### src/rtl/fetch_pkg.sv
// Shared types and constants for the instruction fetch unit.
package fetch_pkg;

    typedef enum logic [1:0] {
        REQ  = 2'd0,
        WAIT = 2'd1,
        HOLD = 2'd2
    } fetch_state_t;

    localparam logic [31:0] NOP_INSTR        = 32'h0000_0013;
    localparam logic [31:0] DEFAULT_RESET_PC = 32'h0000_0000;
    localparam logic [31:0] PC_INCR          = 32'd4;

    // Instruction addresses are word aligned; the two low bits are always dropped.
    function automatic logic [31:0] align_pc(input logic [31:0] addr);
        return {addr[31:2], 2'b00};
    endfunction

endpackage

### src/rtl/fetch_pc_reg.sv
// Program counter register: reset, redirect load and sequential increment.
module fetch_pc_reg
    import fetch_pkg::*;
#(
    parameter logic [31:0] RESET_PC = DEFAULT_RESET_PC
) (
    input  logic        clk,
    input  logic        rst,
    input  logic        i_load,
    input  logic [31:0] i_load_pc,
    input  logic        i_incr,
    output logic [31:0] o_pc
);

    logic [31:0] r_pc;

    // A redirect wins over the increment when both land on the same edge.
    always_ff @(posedge clk) begin
        if (rst) begin
            r_pc <= RESET_PC;
        end else if (i_load) begin
            r_pc <= align_pc(i_load_pc);
        end else if (i_incr) begin
            r_pc <= r_pc + PC_INCR;
        end
    end

    assign o_pc = r_pc;

endmodule

### src/rtl/instr_fetch_unit.sv
// Instruction fetch: one outstanding memory read, registered hand-off to decode,
// redirect from execute with stale-response discard.
module instr_fetch_unit
    import fetch_pkg::*;
#(
    parameter logic [31:0] RESET_PC  = DEFAULT_RESET_PC,
    parameter logic [31:0] NOP_INSTR = fetch_pkg::NOP_INSTR
) (
    input  logic         clk,
    input  logic         rst,
    output logic         imem_req,
    output logic [31:0]  imem_addr,
    input  logic         imem_rvalid,
    input  logic [31:0]  imem_rdata,
    output logic [31:0]  instr,
    output logic [31:0]  instr_pc,
    output logic         instr_valid,
    input  logic         instr_ready,
    input  logic         redirect,
    input  logic [31:0]  redirect_pc,
    output fetch_state_t dbg_state
);

    // Decode handshake: instr/instr_pc are stable while instr_valid=1 and the word
    // is consumed on any rising edge where instr_valid=1 and instr_ready=1.
    fetch_state_t r_state;
    logic         r_discard;
    logic         r_imem_req;
    logic         r_instr_valid;
    logic [31:0]  r_instr;
    logic [31:0]  r_instr_pc;
    logic [31:0]  w_pc;
    logic         w_handshake;

    assign w_handshake = (r_state == HOLD) && instr_ready;

    fetch_pc_reg #(
        .RESET_PC (RESET_PC)
    ) u_pc (
        .clk       (clk),
        .rst       (rst),
        .i_load    (redirect),
        .i_load_pc (redirect_pc),
        .i_incr    (w_handshake),
        .o_pc      (w_pc)
    );

    always_ff @(posedge clk) begin
        if (rst) begin
            r_state       <= REQ;
            r_discard     <= 1'b0;
            r_imem_req    <= 1'b0;
            r_instr_valid <= 1'b0;
            r_instr       <= NOP_INSTR;
            r_instr_pc    <= RESET_PC;
        end else begin
            r_imem_req <= 1'b0;
            if (redirect) begin
                r_instr_valid <= 1'b0;
                r_instr       <= NOP_INSTR;
                // An in-flight read must still drain; its data is thrown away.
                if ((r_state == WAIT) && !imem_rvalid) begin
                    r_discard <= 1'b1;
                end else begin
                    r_discard  <= 1'b0;
                    r_state    <= REQ;
                    r_imem_req <= 1'b1;
                end
            end else begin
                case (r_state)
                    REQ: begin
                        // Right after reset REQ is entered with no request pending.
                        if (r_imem_req) begin
                            r_state <= WAIT;
                        end else begin
                            r_imem_req <= 1'b1;
                        end
                    end
                    WAIT: begin
                        if (imem_rvalid) begin
                            if (r_discard) begin
                                r_discard  <= 1'b0;
                                r_state    <= REQ;
                                r_imem_req <= 1'b1;
                            end else begin
                                r_instr       <= imem_rdata;
                                r_instr_pc    <= w_pc;
                                r_instr_valid <= 1'b1;
                                r_state       <= HOLD;
                            end
                        end
                    end
                    HOLD: begin
                        if (instr_ready) begin
                            r_instr_valid <= 1'b0;
                            r_instr       <= NOP_INSTR;
                            r_state       <= REQ;
                            r_imem_req    <= 1'b1;
                        end
                    end
                    default: begin
                        r_state <= REQ;
                    end
                endcase
            end
        end
    end

    assign imem_req    = r_imem_req;
    assign imem_addr   = w_pc;
    assign instr       = r_instr;
    assign instr_pc    = r_instr_pc;
    assign instr_valid = r_instr_valid;
    assign dbg_state   = r_state;

endmodule
### config.mk
export PLATFORM = asap7
export DESIGN_NAME = instr_fetch_unit
export DESIGN_NICKNAME = d
export VERILOG_FILES = /design/src/rtl/fetch_pkg.sv /design/src/rtl/fetch_pc_reg.sv /design/src/rtl/instr_fetch_unit.sv
export SDC_FILE = /design/constraint.sdc
export NUM_CORES = 1
export LEC_CHECK = 0
export ABC_AREA = 1
export ABC_CLOCK_PERIOD_IN_PS = 325
export CORE_MARGIN = 1
export CORE_UTILIZATION = 45
export CORNER = BC
export CTS_CLUSTER_DIAMETER = 8
export DETAILED_ROUTE_END_ITERATION = 7
export DONT_BUFFER_PORTS = 1
export GPL_ROUTABILITY_DRIVEN = 0
export GPL_TIMING_DRIVEN = 0
export SLEW_MARGIN = 20
export SYNTH_ARGS = -nofsm -noshare
export SYNTH_HDL_FRONTEND = slang
export SYNTH_SLANG_ARGS = --single-unit
### constraint.sdc
# times in ps, capacitances in fF
create_clock -name clk -period 325 [get_ports clk]
set_clock_uncertainty 15 [all_clocks]
set_input_delay 81.25 -clock clk [delete_from_list [all_inputs] [get_ports clk]]
set_output_delay 81.25 -clock clk [all_outputs]
set_load 2 [all_outputs]
==> summary.txt, run 1 <==
Finish
  – Area delta synth->final: 6.11%
  – Post-Layout Cell Count: 775
  – Antenna cells: 0
  – # fillers: 931
  – Layout cell share with drive strength beyond 1: 30.3%
  – Design Area, Final: 87.0 sq um
  – Final nets: 741

Clocking
  – Clock latency on the worst-skew pair: 50 ps
  – Clock transition at the registers of the reported paths: 22 ps
  – H-Tree Depth: 3
  – Clock sinks: 97
  – CTS tree: done
  – Cts bufs inserted: 9
  – Clock Path Buffers: 2
  – Post-CTS setup repair buffer count: 0
  – # hold bufs at CTS: 0
  – Post-cts gate resize count: 0
  – Root Driver: BUFx4

Floorplanning
  – Core area: 178 sq um
  – Num ports: 169
  – Die width: 15.5 um
  – Die H: 15.5 um
  – Starting Density: 46.1%
  – Rows: 49
  – Total die area: 240 sq um

Setup path
  – CP cell instances: INVx1
  – CP max stage cell: DFFHQNx1
  – Req. time, crit path: 229 ps
  – Crit. End Element: output port
  – Max Fanout on Critical Path: 4
  – WP buf/inv: 1
  – CP max stage delay: 51 ps
  – RR Endpoint: instr_pc[22]
  – Crit path to: imem_addr[22]
  – Startpoint Class: flop
  – Levels on crit path: 1
  – CP delay by family, top: flip-flops
  – CP Launch Point: u_pc.o_pc[22]
  – Register-to-Register Path Depth: 7
  – Crit path DAT: 132 ps
  – FF-to-FF Start: dbg_state[0]
  – Critical path type: flop to output port
  – Reg2Reg Setup Slack: 99 ps

Detailed routing
  – M4 WL: 207 um
  – ANT nets after route: 0
  – Post-DR wirelength/cell: 2.42 um
  – M2 wire length: 697 um
  – DR vias: 5442
  – WL M3: 846 um
  – # DRC: 0
  – Routed wire length: 1.87 mm
  – Drt pass-1 iters: 4
  – Initial DRC Count: 92
  – Via density per instance: 7.02

STA
  – Max-slew violations: 0
  – Setup_tns: 0 ps
  – Tmin final: 228 ps
  – Final Setup Violations: 0
  – Slew HR: 81.2%
  – RSZ-0062 raised after global routing: false
  – Worst-margin pin slew: 60.2 ps
  – Final period util: 70.1%
  – Achievable clock frequency: 4390 MHz
  – Final Hold Vio Count: 0

Power
  – Max IR drop VDD: 2910 uV
  – Lkg Pwr: 55.1 nW
  – Pwr dens: 10600 nW/um^2

Synthesis
  – Sequential element share of the synthesized area: 34.5%
  – Area of the mapped netlist: 82.0 sq um
  – Synth Warn #: 1
  – Syn_area_per_cell: 0.125 sq um
  – Prevailing post-synth register cell: DFFHQNx1
  – Synth Instances: 658
  – Synth Register Bits: 97
  – Synth cell types: 34
  – Post-synth ARST share: 0%

Outcome
  – Status: finished clean

Global routing
  – Largest net degree at the start of global routing: 16
  – GRT overflow: 0
  – Vias in the first global route: 5121
  – Tot GR Track Use: 9.42%
  – First-pass GRT wire length: 2.82 mm

Placement
  – IO buf count: 0
  – DP Area: 85.0 sq um
  – DP Wirelength: 1.52 mm
  – Placed cell count: 759

Flow run
  – Max-cap violations: 0

Min path
  – Min-delay worst type: input pin to flop
## worst min path at each step
| stage | to | cells after the start | slack, ps | start |
|---|---|---|---|---|
| CTS | instr[11] | 2 | 13 | imem_rdata[11] |
| detailed placement | instr[2] | 3 | 35 | instr[2] |
| global route | instr[20] | 2 | 12 | imem_rdata[20] |
| floorplan | instr[19] | 3 | 33 | instr[19] |
| finish | instr[5] | 2 | 15 | imem_rdata[5] |
| global placement | instr[11] | 3 | 35 | instr[11] |
## area by class of cell
type                            instances  area (sq um)  share of cell area, %
Multi-Input combinational cell        407          44.8                   51.5
Sequential cell                        97          28.3                   32.5
Inverter                              116          5.34                   6.13
Buffer                                 37          3.57                   4.10
Tap cell                               98          2.86                   3.28
Clock buffer                           14          1.85                   2.13
Clock inverter                          2         0.175                  0.201
Tie cell                                4         0.175                  0.201
## cell usage after synthesis, types with 4 or more instances
library cell	instances	area share (%)
AND2x2	12	1.3
NOR2x1	49	5.2
INVx3	4	0.36
AO21x1	12	1.3
NOR2x2	5	0.89
NAND2x1	57	6.1
INVx1	108	5.8
AOI22x1	18	3.2
NAND2x2	36	6.4
OAI21x1	41	5.8
OA21x2	81	10
AOI21x1	56	8.0
BUFx2	27	2.4
XOR2x2	4	0.78
AND3x1	9	0.96
DFFHQNx1	97	34
NAND3x1	11	2.2
## state kept, by name, summed over array words and instances, names as in the netlist
| register | flops |
|---|---|
| dbg_state | 2 |
| imem_req | 1 |
| instr | 32 |
| instr_pc | 30 |
| instr_valid | 1 |
| r_discard | 1 |
| u_pc.o_pc | 30 |
## routing by layer
metal	track usage, %	part of all wire [%]	vias up
M1	-	-	2117
M2	19.8	37	2904
M3	18.0	45	318
M4	4.50	11	103
M5	3.93	6.5	0
M6	0	0	0
M7	0	0	-
## stage by stage
stage / hold WS (ps) / util, % / total power [W] / setup WS, ps
4_1_cts: 13.3 / 48.9 / 0.000926 / 95.1
5_1_grt: 11.7 / 48.9 / 0.000944 / 91.7
3_3_place_gp: 34.6 / 47.8 / 0.000631 / 76.3
3_5_place_dp: 34.9 / 47.8 / 0.000633 / 74.7
2_1_floorplan: 33.0 / - / 0.000617 / 101
6_report: 15.2 / 48.9 / 0.000919 / 97.0
## where the power goes
group	internal (W)	switching, W
Combinational	0.0000472	0.0000858
Clock	0.000147	0.000158
Sequential	0.000465	0.0000147
Total	0.000660	0.000259
## logic make-up (layout without fill, tap and decap cells)
family | Yosys count | after routing | share of synthesized area (%)
buffers and inverters | 153 | 169 | 10.9
other | 1 | 4 | 0.0533
AOI/OAI and AO/OA | 216 | 216 | 29.6
DFF | 97 | 97 | 34.5
xor gates and xnor gates | 4 | 4 | 0.782
and+or+nand+nor | 187 | 187 | 24.2
## cells in the final DEF, fill, tap and decap left out, types with 12 or more instances in the layout
master / n
OAI21x1: 41
NOR2x1: 49
AO21x1: 12
NAND2x2: 36
DFFHQNx1: 97
OA21x2: 81
INVx1: 108
NAND2x1: 57
AOI22x1: 18
BUFx2: 27
AND2x2: 12
AOI21x1: 56
Note: power is estimated with default switching activity, not from simulation.
==> run 2: changes to the inputs <==
--- a/config.mk
+++ b/config.mk
@@ -6,7 +6,7 @@
 export NUM_CORES = 1
 export LEC_CHECK = 0
 export ABC_AREA = 1
-export ABC_CLOCK_PERIOD_IN_PS = 325
+export ABC_CLOCK_PERIOD_IN_PS = 230
 export CORE_MARGIN = 1
 export CORE_UTILIZATION = 45
 export CORNER = BC
==> constraint.sdc (replaced) <==
# times in ps, capacitances in fF
create_clock -name clk -period 230 [get_ports clk]
set_clock_uncertainty 15 [all_clocks]
set_input_delay 57.5 -clock clk [delete_from_list [all_inputs] [get_ports clk]]
set_output_delay 57.5 -clock clk [all_outputs]
set_load 2 [all_outputs]
==> run 2 against run 1 <==
  * Final cell count up 6.6%
  * Highest routed layer unchanged
  * First-iteration DRC count increased by 8.7%
  * Critical path depth increased by 8
  * Sequential power grew 41%
  * Worst hold slack worse by 12 ps
  * Critical endpoint is now u_pc.o_pc[30]
  * Via count rose by 4.0%
  * Clock power is 41% higher
  * Setup slack got worse by 87 ps
==> summary.txt, run 2 (synthesized netlist as in run 1, its figures left out) <==
Clocking
  – Clock Path Buffers: 2
  – H-Tree Depth: 3
  – Cts bufs inserted: 9
  – Clock latency on the worst-skew pair: 50 ps
  – Clock sinks: 97
  – CTS tree: done
  – Root Driver: BUFx4
  – Clock transition at the registers of the reported paths: 22 ps

Setup path
  – Critical path type: flop to flop
  – CP Launch Point: dbg_state[1]
  – Register-to-Register Path Depth: 9
  – Req. time, crit path: 252 ps
  – CP cell instances: INVx5 > NAND2x2 > NOR2x2 > INVx3 > NAND2x2 > INVx3 > BUFx6f > AOI22x1 > AOI21x1
  – Crit. End Element: flop
  – Startpoint Class: flop
  – Max Fanout on Critical Path: 10
  – CP max stage delay: 57 ps
  – CP delay by family, top: buffers and inverters
  – CP max stage cell: DFFHQNx1
  – WP buf/inv: 4
  – RR Endpoint: u_pc.o_pc[30]
  – Crit path DAT: 242 ps
  – Reg2Reg Setup Slack: 10 ps
  – FF-to-FF Start: dbg_state[1]

Power
  – Max IR drop VDD: 4140 uV
  – Pwr dens: 14600 nW/um^2
  – Lkg Pwr: 57.4 nW

Detailed routing
  – ANT nets after route: 0
  – Drt pass-1 iters: 4
  – Via density per instance: 6.85
  – Post-DR wirelength/cell: 2.29 um
  – DR vias: 5662
  – # DRC: 0
  – Routed wire length: 1.89 mm
  – Initial DRC Count: 100

STA
  – Achievable clock frequency: 4540 MHz
  – Setup_tns: 0 ps
  – Slew HR: 82.2%
  – Final period util: 95.7%
  – Final Setup Violations: 0
  – Worst-margin pin slew: 57.0 ps
  – Final hold slack: 2.91 ps
  – Post-route worst setup slack: 9.93 ps
  – Tmin final: 220 ps
  – RSZ-0062 raised after global routing: false
  – Max-slew violations: 0
  – Final Hold Vio Count: 0

Finish
  – Commonest cells after routing, fill and taps aside: INVx1, DFFHQNx1, OA21x2, BUFx2, NAND2x1
  – Max FFs per register: 32
  – Layout cell share with drive strength beyond 1: 35.3%
  – Most common cell after layout, fill and taps aside: INVx1
  – Area delta synth->final: 10.7%
  – Post-Layout Cell Count: 826
  – Final nets: 792
  – Antenna cells: 0

Global routing
  – Tot GR Track Use: 9.58%
  – Vias in the first global route: 5375
  – GRT overflow: 0
  – First-pass GRT wire length: 2.89 mm
  – Largest net degree at the start of global routing: 16

Placement
  – Place WS: 2.61 ps
  – Placed cell count: 759
  – IO buf count: 0
  – DP Wirelength: 1.52 mm

Floorplanning
  – Die width: 15.5 um
  – Num ports: 169
  – Rows: 49
  – Starting Density: 46.1%
  – Total die area: 240 sq um
  – Die H: 15.5 um
  – Core area: 178 sq um

Outcome
  – Status: finished clean

Min path
  – Worst Hold Endpoint: u_pc.o_pc[5]
  – Min-delay worst type: input pin to flop
  – Worst Min Path Start: redirect_pc[5]
  – Worst hold path depth: 2

Flow run
  – Max-cap violations: 0
-- run 2: cell count changes in the layout (fill, tap and decap cells not counted) --
cell	before	now
BUFx2	27	78
DFFHQNx2	0	1
DFFHQNx1	97	96
-- run 2: what timing repair did --
action,4_1_cts,5_1_grt
setup endpoints to repair,0,11
hold endpoints to repair,51,0
hold buffers,51,0
setup buffers,0,0
resized for setup,0,1
-- run 2: how the worst max path moves through the flow --
stage,slack (ps),depth (start not counted),to
6_report,10,9,u_pc.o_pc[30]
5_1_grt,1,9,u_pc.o_pc[30]
4_1_cts,4,7,instr_pc[22]
3_5_place_dp,3,7,instr_pc[22]
3_3_place_gp,5,7,instr_pc[29]
2_1_floorplan,25,7,instr_valid
-- run 2: layout make-up --
type | count | area [sq um]
Multi-Input combinational cell | 407 | 44.8
Tap cell | 98 | 2.86
Timing Repair Buffer | 51 | 3.72
Clock inverter | 2 | 0.175
Sequential cell | 97 | 28.3
Clock buffer | 14 | 1.85
Fill cell | 938 | 87.1
Buffer | 37 | 3.57
Inverter | 116 | 5.34
Tie cell | 4 | 0.175
-- run 2: stage by stage --
| stage | area (sq um) | utilization (%) | power, W |
|---|---|---|---|
| floorplan | 82.2 | - | 0.000871 |
| global placement | 85.0 | 47.8 | 0.000892 |
| detailed placement | 85.0 | 47.8 | 0.000894 |
| CTS | 90.8 | 51.0 | 0.00134 |
| global route | 90.8 | 51.0 | 0.00136 |
| finish | 90.8 | 51.0 | 0.00133 |
-- run 2: worst register-to-register path, stage by stage (launching register included) --
cell,delay [ps]
DFFHQNx1,57
INVx5,15
NAND2x2,14
NOR2x2,18
INVx3,15
NAND2x2,11
INVx3,16
BUFx6f,23
AOI22x1,15
AOI21x1,10
-- run 2: power breakdown --
group / switching, W / total [W] / leakage, nW / internal, W
Sequential: 0.0000209 / 0.000679 / 15.8 / 0.000658
Clock: 0.000223 / 0.000432 / 1.67 / 0.000208
Combinational: 0.000134 / 0.000215 / 39.9 / 0.0000814
Total: 0.000378 / 0.00133 / 57.4 / 0.000947
-- run 2: layer usage --
| layer | wire, um | vias up | global-route usage (%) | share of wire [%] |
|---|---|---|---|---|
| M2 | 718 | 3015 | 20.4 | 38 |
| M3 | 871 | 325 | 18.6 | 46 |
| M5 | 113 | 0 | 3.73 | 6.0 |
| M7 | 0 | - | 0 | 0 |
| M6 | 0 | 0 | 0 | 0 |
| M4 | 189 | 103 | 4.22 | 10 |
| M1 | - | 2219 | - | - |
==> run 3: changes to the inputs <==
--- a/config.mk
+++ b/config.mk
@@ -15,6 +15,7 @@
 export DONT_BUFFER_PORTS = 1
 export GPL_ROUTABILITY_DRIVEN = 0
 export GPL_TIMING_DRIVEN = 0
+export HOLD_SLACK_MARGIN = 5.0
 export SLEW_MARGIN = 20
 export SYNTH_ARGS = -nofsm -noshare
 export SYNTH_HDL_FRONTEND = slang
==> run 3 against run 2 <==
  * First-iteration DRC count rose by 18%
  * Die area did not move
  * Final area rose by 4.0%
  * Critical path depth rose by 1
  * Final cell count rose by 6.1%
  * Global-route usage rose by 0.24 points
  * Total power rose by 1.5%
  * Core utilization rose by 2.1 points
  * Non-clock buffer count rose by 50
  * Setup slack got worse by 2.9 ps
  * Count of clock-buffer cells in the layout did not move
  * Sequential cell count did not move
  * Largest power group unchanged
==> summary.txt, run 3 (synthesized netlist as in run 1, its figures left out) <==
Detailed routing
  – Initial DRC Count: 118
  – M4 WL: 180 um
  – # DRC: 0
  – ANT nets after route: 0
  – Drt pass-1 iters: 4
  – Via density per instance: 6.67
  – DR vias: 5845
  – M2 wire length: 744 um
  – WL M3: 909 um
  – Routed wire length: 1.95 mm
  – Post-DR wirelength/cell: 2.23 um

STA
  – Post-route worst setup slack: 7.00 ps
  – Final period util: 97.0%
  – RSZ-0062 raised after global routing: false
  – Setup_tns: 0 ps
  – Final Setup Violations: 0
  – Final hold slack: 7.54 ps
  – Tmin final: 223 ps
  – Final Hold Vio Count: 0
  – Slew HR: 80.9%
  – Achievable clock frequency: 4480 MHz
  – Worst-margin pin slew: 61.2 ps
  – Max-slew violations: 0

Floorplanning
  – Rows: 49
  – Total die area: 240 sq um
  – Num ports: 169
  – Die width: 15.5 um
  – Starting Density: 46.1%
  – Die H: 15.5 um
  – Core area: 178 sq um

Clocking
  – Clock transition at the registers of the reported paths: 21 ps
  – Clock latency on the worst-skew pair: 50 ps
  – Cts bufs inserted: 9
  – H-Tree Depth: 3
  – Clock sinks: 97
  – Clock Path Buffers: 2
  – CTS tree: done
  – Root Driver: BUFx4

Setup path
  – Crit path DAT: 251 ps
  – CP cell instances: INVx5 > NOR2x2 > NAND2x2 > OA21x2 > NAND2x2 > INVx5 > BUFx12f > NAND2x2 > AOI21x1 > BUFx2
  – CP max stage cell: DFFHQNx2
  – CP delay by family, top: buffers and inverters
  – Most common cell type on the critical path: NAND2x2
  – Max Fanout on Critical Path: 10
  – Critical path type: flop to flop
  – Crit. End Element: flop
  – WP buf/inv: 4
  – Req. time, crit path: 258 ps
  – Startpoint Class: flop
  – CP max stage delay: 53 ps

Finish
  – Commonest cells after routing, fill and taps aside: BUFx2, INVx1, DFFHQNx1, OA21x2, NAND2x1
  – Area delta synth->final: 15.1%
  – Antenna cells: 0
  – Most common cell after layout, fill and taps aside: BUFx2
  – Final nets: 842
  – Layout cell share with drive strength beyond 1: 39.6%
  – Max FFs per register: 32

Flow run
  – Max-cap violations: 0

Min path
  – Min-delay worst type: input pin to flop

Global routing
  – First-pass GRT wire length: 2.97 mm
  – Vias in the first global route: 5587
  – Largest net degree at the start of global routing: 16
  – Tot GR Track Use: 9.82%
  – GRT overflow: 0

Placement
  – DP Wirelength: 1.52 mm
  – Place WS: 2.61 ps
  – IO buf count: 0

Power
  – Lkg Pwr: 60.0 nW
  – Max IR drop VDD: 4220 uV
  – Total power draw: 0.00135 W
  – Pwr dens: 14200 nW/um^2

Outcome
  – Status: finished clean
run 3: worst register-to-register path, stage by stage (launching register included):
cell and delay (ps):
DFFHQNx2 53, INVx5 14, NOR2x2 14, NAND2x2 12
OA21x2 23, NAND2x2 17, INVx5 14, BUFx12f 19
NAND2x2 11, AOI21x1 9, BUFx2 16
run 3: metal layers:
layer / track usage, % / up-vias
M3: 19.3 / 302
M6: 0 / 0
M7: 0 / -
M1: - / 2319
M2: 20.8 / 3119
M4: 4.07 / 103
M5: 3.78 / 2
run 3: report_power, final:
part | leakage [nW] | switching [W] | total, W | internal, W
Sequential | 15.8 | 0.0000208 | 0.000679 | 0.000658
Clock | 1.67 | 0.000226 | 0.000434 | 0.000208
Combinational | 42.5 | 0.000139 | 0.000232 | 0.0000939
Total | 60.0 | 0.000385 | 0.00135 | 0.000960
run 3: layout make-up:
cell class                      instances  area, sq um
Buffer                                 37         3.57
Clock buffer                           14         1.85
Clock inverter                          2        0.175
Fill cell                             948         83.4
Inverter                              116         5.34
Multi-Input combinational cell        407         44.8
Sequential cell                        97         28.3
Tap cell                               98         2.86
Tie cell                                4        0.175
Timing Repair Buffer                  101         7.38
run 3: what timing repair did:
item,CTS,global route
endpoints found under the setup margin,0,18
hold buffers,88,12
setup buffers,0,1
endpoints found under the hold margin,57,12
gates resized for setup,0,2
run 3: through the flow:
stage          instance area, sq um  util, %  instances
2_1_floorplan                  82.2        -        661
3_3_place_gp                   85.0     47.8        759
3_5_place_dp                   85.0     47.8        759
4_1_cts                        93.5     52.5        863
5_1_grt                        94.4     53.1        876
6_report                       94.4     53.1        876
run 3: worst paths after layout:
check	start	end	slack (ps)	cells past startpoint
min reg2reg	instr[21]	instr[21]	35	3
max	dbg_state[1]	instr[30]	7	10
min	imem_rdata[25]	instr[25]	8	3
max reg2reg	dbg_state[1]	instr[30]	7	10
